## src/rtl/pcie_stp_sdp_scheduler.sv

```systemverilog
`timescale 1ns/1ps
// STP/SDP framing-token scheduler for the 128b/130b transmit path: arbitrates TLP vs DLLP
// starts and emits a registered per-slot map (start / token type / idle fill) per accepted cycle.
module pcie_stp_sdp_scheduler #(
    parameter int LINK_WIDTH     = 16,
    parameter int MAX_DLLP_BURST = 3,
    parameter int LEN_W          = 11
) (
    input  logic                      clk,
    input  logic                      rst_n,
    input  logic                      tlp_req,
    input  logic [LEN_W-1:0]          tlp_len_dw,
    output logic                      tlp_gnt,
    input  logic                      dllp_req,
    output logic                      dllp_gnt,
    input  logic                      tx_ready,
    output logic                      out_valid,
    output logic [LINK_WIDTH/4-1:0]   sop_mask,
    output logic                      sdp_flag,
    output logic [LINK_WIDTH/4-1:0]   idle_mask,
    output logic                      len_err
);

    localparam int S     = LINK_WIDTH / 4;
    localparam int CNT_W = $clog2(MAX_DLLP_BURST + 2);

    localparam logic [LEN_W-1:0] S_LEN   = LEN_W'(S);
    localparam logic [LEN_W:0]   S_END   = (LEN_W+1)'(S);
    localparam logic [LEN_W-1:0] MIN_LEN = LEN_W'(2);
    localparam logic [CNT_W-1:0] CNT_MAX = CNT_W'(MAX_DLLP_BURST);

    // Anything shorter than STP + LCRC cannot be framed; it is sent as a 2 DW packet.
    function automatic logic [LEN_W-1:0] clamp_len(input logic [LEN_W-1:0] len);
        return (len < MIN_LEN) ? MIN_LEN : len;
    endfunction

    logic [LEN_W-1:0] rem_q, rem_d;
    logic [CNT_W-1:0] dllp_cnt_q, dllp_cnt_d;
    logic             out_valid_q;
    logic [S-1:0]     sop_q, sop_d;
    logic [S-1:0]     idle_q, idle_d;
    logic             sdp_q, sdp_d;
    logic             tlp_gnt_q, tlp_gnt_d;
    logic             dllp_gnt_q, dllp_gnt_d;
    logic             len_err_q, len_err_d;

    logic             tlp_elig;
    logic             dllp_elig;
    logic             cont_full;
    logic             win_tlp;
    logic             win_dllp;
    logic             win_any;
    logic [LEN_W-1:0] pkt_len;
    logic [LEN_W:0]   pkt_end;

    always_comb begin
        tlp_elig   = tlp_req & ~tlp_gnt_q;
        dllp_elig  = dllp_req & ~dllp_gnt_q;
        cont_full  = (rem_q >= S_LEN);
        win_tlp    = 1'b0;
        win_dllp   = 1'b0;
        sop_d      = '0;
        idle_d     = '0;
        rem_d      = rem_q;
        dllp_cnt_d = dllp_cnt_q;

        if (!cont_full) begin
            // DLLP first, unless the TLP has already waited out a full DLLP burst.
            if (tlp_elig && (!dllp_elig || (dllp_cnt_q == CNT_MAX))) begin
                win_tlp = 1'b1;
            end else if (dllp_elig) begin
                win_dllp = 1'b1;
            end
        end
        win_any = win_tlp | win_dllp;
        pkt_len = win_tlp ? clamp_len(tlp_len_dw) : MIN_LEN;
        pkt_end = {1'b0, rem_q} + {1'b0, pkt_len};

        if (cont_full) begin
            rem_d = rem_q - S_LEN;
        end else begin
            for (int k = 0; k < S; k++) begin
                sop_d[k]  = win_any && (rem_q == LEN_W'(k));
                idle_d[k] = (LEN_W'(k) >= rem_q) && !(win_any && ((LEN_W+1)'(k) < pkt_end));
            end
            rem_d = (win_any && (pkt_end > S_END)) ? LEN_W'(pkt_end - S_END) : '0;
        end

        if (win_tlp || !tlp_req) begin
            dllp_cnt_d = '0;
        end else if (win_dllp && (dllp_cnt_q != CNT_MAX)) begin
            dllp_cnt_d = dllp_cnt_q + CNT_W'(1);
        end

        sdp_d      = win_dllp;
        tlp_gnt_d  = win_tlp;
        dllp_gnt_d = win_dllp;
        len_err_d  = win_tlp && (tlp_len_dw < MIN_LEN);
    end

    always_ff @(posedge clk or negedge rst_n) begin
        if (!rst_n) begin
            rem_q       <= '0;
            dllp_cnt_q  <= '0;
            out_valid_q <= 1'b0;
            sop_q       <= '0;
            idle_q      <= '0;
            sdp_q       <= 1'b0;
            tlp_gnt_q   <= 1'b0;
            dllp_gnt_q  <= 1'b0;
            len_err_q   <= 1'b0;
        end else if (tx_ready) begin
            rem_q       <= rem_d;
            dllp_cnt_q  <= dllp_cnt_d;
            out_valid_q <= 1'b1;
            sop_q       <= sop_d;
            idle_q      <= idle_d;
            sdp_q       <= sdp_d;
            tlp_gnt_q   <= tlp_gnt_d;
            dllp_gnt_q  <= dllp_gnt_d;
            len_err_q   <= len_err_d;
        end
    end

    assign out_valid = out_valid_q;
    assign sop_mask  = sop_q;
    assign idle_mask = idle_q;
    assign sdp_flag  = sdp_q;
    assign tlp_gnt   = tlp_gnt_q;
    assign dllp_gnt  = dllp_gnt_q;
    assign len_err   = len_err_q;

endmodule
```

## config.mk

```make
export PLATFORM = ihp-sg13g2
export DESIGN_NAME = pcie_stp_sdp_scheduler
export DESIGN_NICKNAME = d
export VERILOG_FILES = /design/src/rtl/pcie_stp_sdp_scheduler.sv
export SDC_FILE = /design/constraint.sdc
export NUM_CORES = 1
export LEC_CHECK = 0
export BUFFER_PORTS_ARGS = -buffer_cell sg13g2_buf_2
export CORE_MARGIN = 35
export CORE_UTILIZATION = 62
export CTS_BUF_LIST = sg13g2_buf_16
export CTS_CLUSTER_SIZE = 6
export DETAILED_ROUTE_END_ITERATION = 6
export GPL_ROUTABILITY_DRIVEN = 0
export HOLD_SLACK_MARGIN = 0.05
export PLACE_DENSITY = 0.87
export SYNTH_ARGS = -nofsm -noshare
export SYNTH_HDL_FRONTEND = slang
export SYNTH_SLANG_ARGS = --single-unit
```

## constraint.sdc

```tcl
create_clock -name clk -period 3 [get_ports clk]
set_input_delay 0.15 -clock clk [delete_from_list [all_inputs] [get_ports clk]]
set_output_delay 0.15 -clock clk [all_outputs]
set_load 0.02 [all_outputs]
```

==> impl_metrics.yaml <==
run_status:
  status: "finished clean"
setup_path:
  cp_max_fo: 8
  path_cells: "nor4_2, and3_1, nand3_1, a221oi_1, buf_1, and3_1, xnor2_1, a21o_1"
  path_common_cell: "and3_1"
  worstSetupStartpoint: "rem_q[2]$_DFFE_PN0P_"
  start_kind: "flop"
  setup.worst_path.end_class: "flop"
  slowest_stage: "a221oi_1"
  cp.arrival_ps: 1820
  crit_path_max_incr_delay_ps: 290
  required_ps: 3020
  r2r-start: "rem_q[2]$_DFFE_PN0P_"
  critPathKind: "flop to flop"
die:
  dieWidth_um: 142
  initial_core_util: 0.659
  rows: 18
  die_h_um: 142
  pin_count: 29
  dieArea_sq_um: 20100
  num_tap_cells: 0
  core_area_sq_um: 4870
grt:
  grt_max_degree: 9
  grt_pass1_vias: 1668
  overflow: 0
  antenna_found_initial: 0
  grt_usage: 0.0445
  grt_pass1_wl_um: 10200
cts:
  postCtsSetupBuffers: 0
  cts_tree: "done"
  numClockSinks: 26
  clkLatencyLatePin_ps: 140
  ctsRootBufferMaster: "buf_16"
  clockBufferDepth: 2
  clkTransAtPathRegs_ps: 20
  cts-buffers-inserted: 5
  htree_levels: 2
  cts-resized-gates: 0
  cts_hold_buf: 0
synth:
  netlist_instances: 227
  ys_ff_latch: 26
  syn_nets: 243
  synth.distinct_cells: 32
  yosys_warnings: 1
  syn_area_sq_um: 3210
  ys_seq_area_frac: 0.397
  syn_avg_cell_area_sq_um: 14.1
routing:
  drt_iter0_markers: 69
  dr_wl_metal3_um: 2950
  drc: 0
  routed_wl_um: 6640
  dr_wl_metal4_um: 366
  via_per_inst: 6.61
  firstDrtPassIters: 4
  vias: 1751
  wire_per_inst_um: 25.0
  wl_metal2_um: 3320
  ant_nets: 0
sta:
  fin_crit_ps: 1800
  slew_headroom: 0.866
  rsz0062_at_grt: "no"
  setup_tns_ps: 0
  max_freq_mhz: 556
  drv_slew: 0
  skew_ps: 2.58
  finalSetupViolations: 0
  worst_slack_ps: 1200
  worst_pin_slew_ps: 336
  hold_viol_final: 0
  drv_fanout: 0
  finalCritPeriodShare: 0.600
power:
  p_total_mw: 1.30
  powerDensity_nw_per_um2: 351
  peakVddDrop_mv: 2.38
  leakagePower_nw: 95.2
layout:
  diodes: 0
  syn_to_final_growth_pct: 15.6
  fin_nets: 281
  drive_gt1_frac: 0.147
job:
  max_cap_violations: 0
placement:
  dp_hpwl_um: 5280
  dp_slack_ps: 1250
  portBuffers: 28
hold_path:
  worstHoldPathType: "primary input to asynchronous set/reset pin"
==> logic make-up (layout without fill, tap and decap cells) <==
kind of cell / count (synthesis) / after routing / share of synthesized area
buf+inv: 20 / 58 / 0.0441
xor+xnor: 5 / 5 / 0.0226
mux: 2 / 2 / 0.0113
simple gates: 101 / 101 / 0.294
compound gates: 73 / 73 / 0.231
flops: 26 / 26 / 0.397
==> final timing paths <==
check | end | depth (start not counted) | slack, ps
min | rem_q[1]$_DFFE_PN0P_ | 1 | 240
min in group clk | rem_q[10]$_DFFE_PN0P_ | 3 | 240
max reg2reg | rem_q[4]$_DFFE_PN0P_ | 8 | 1200
max | rem_q[4]$_DFFE_PN0P_ | 8 | 1200
max in group asynchronous | out_valid$_DFFE_PN0P_ | 3 | 2250
min reg2reg | dllp_cnt_q[2]$_DFFE_PN0P_ | 1 | 270
==> registers in the layout, summed over array words and instances (netlist names) <==
name and flops:
tlp_gnt 1, sop_mask 4, idle_mask 4, dllp_cnt_q 3, rem_q 11, len_err 1, dllp_gnt 1, out_valid 1
==> area by class of cell <==
| type | instances | area [sq um] |
|---|---|---|
| timing repair buffer | 42 | 356 |
| clock buffer | 5 | 227 |
| inverter | 9 | 49.0 |
| sequential | 26 | 1270 |
| multi-input combinational | 181 | 1790 |
| clock inverter | 2 | 10.9 |
| fill | 224 | 1160 |
==> synthesized netlist by cell type <==
cell	number	area share
o21ai_1	29	0.082
dfrbpq_1	26	0.40
a21oi_1	20	0.057
nand2_1	18	0.041
nor2_1	14	0.032
a21o_1	12	0.048
nand3_1	12	0.034
nor3_1	11	0.031
inv_1	9	0.015
a22oi_1	8	0.027
nor2b_1	8	0.023
and2_1	7	0.020
buf_1	7	0.016
nand4_1	6	0.020
and3_1	5	0.020
nand3b_1	4	0.016
or2_1	4	0.011
buf_2	3	0.0085
nand2b_1	3	0.0085
nor4_1	3	0.010
xnor2_1	3	0.014
a21oi_2	2	0.0091
a221oi_1	2	0.0091
mux2_1	2	0.011
xor2_1	2	0.0091
and4_1	1	0.0045
buf_4	1	0.0045
nor2_2	1	0.0034
nor2b_2	1	0.0040
nor3_2	1	0.0051
nor4_2	1	0.0068
or3_1	1	0.0040
==> placed cells by master, fill, tap and decap left out, types with 2 or more instances in the layout <==
master / instances
o21ai_1: 29
buf_2: 28
dfrbpq_1: 26
a21oi_1: 20
nand2_1: 18
nor2_1: 14
buf_1: 14
nand3_1: 12
a21o_1: 12
nor3_1: 11
inv_1: 11
a22oi_1: 8
nor2b_1: 8
and2_1: 7
nand4_1: 6
and3_1: 5
buf_16: 5
nand3b_1: 4
or2_1: 4
nand2b_1: 3
nor4_1: 3
xnor2_1: 3
a221oi_1: 2
a21oi_2: 2
xor2_1: 2
mux2_1: 2
==> power by group <==
group | internal [mW] | switching (mW)
registers | 0.553 | 0.0516
clock network | 0.245 | 0.102
logic | 0.144 | 0.206
==> routing by layer <==
layer   vias up  track usage  part of all wire
Metal5        -            0                 0
Metal3       61       0.0720              0.45
Metal1      911            -                 -
Metal4        0      0.00269             0.055
Metal2      779        0.107              0.50
==> worst max-delay path, delay by kind of cell (launching register included) <==
kind            cells  cell delay [ps]
flops               1              240
xor+xnor            1              100
compound gates      2              400
buf+inv             1              230
simple gates        4              710
==> through the flow <==
step           area [sq um]  hold slack, ps   util  instances
2_1_floorplan          3210             247      -        227
3_3_place_gp           3470             266  0.713        258
3_5_place_dp           3470             265  0.713        258
4_1_cts                3710             233  0.762        265
5_1_grt                3710             233  0.762        265
6_report               3710             237  0.762        265
No activity file was read; power rests on OpenSTA's default activity.
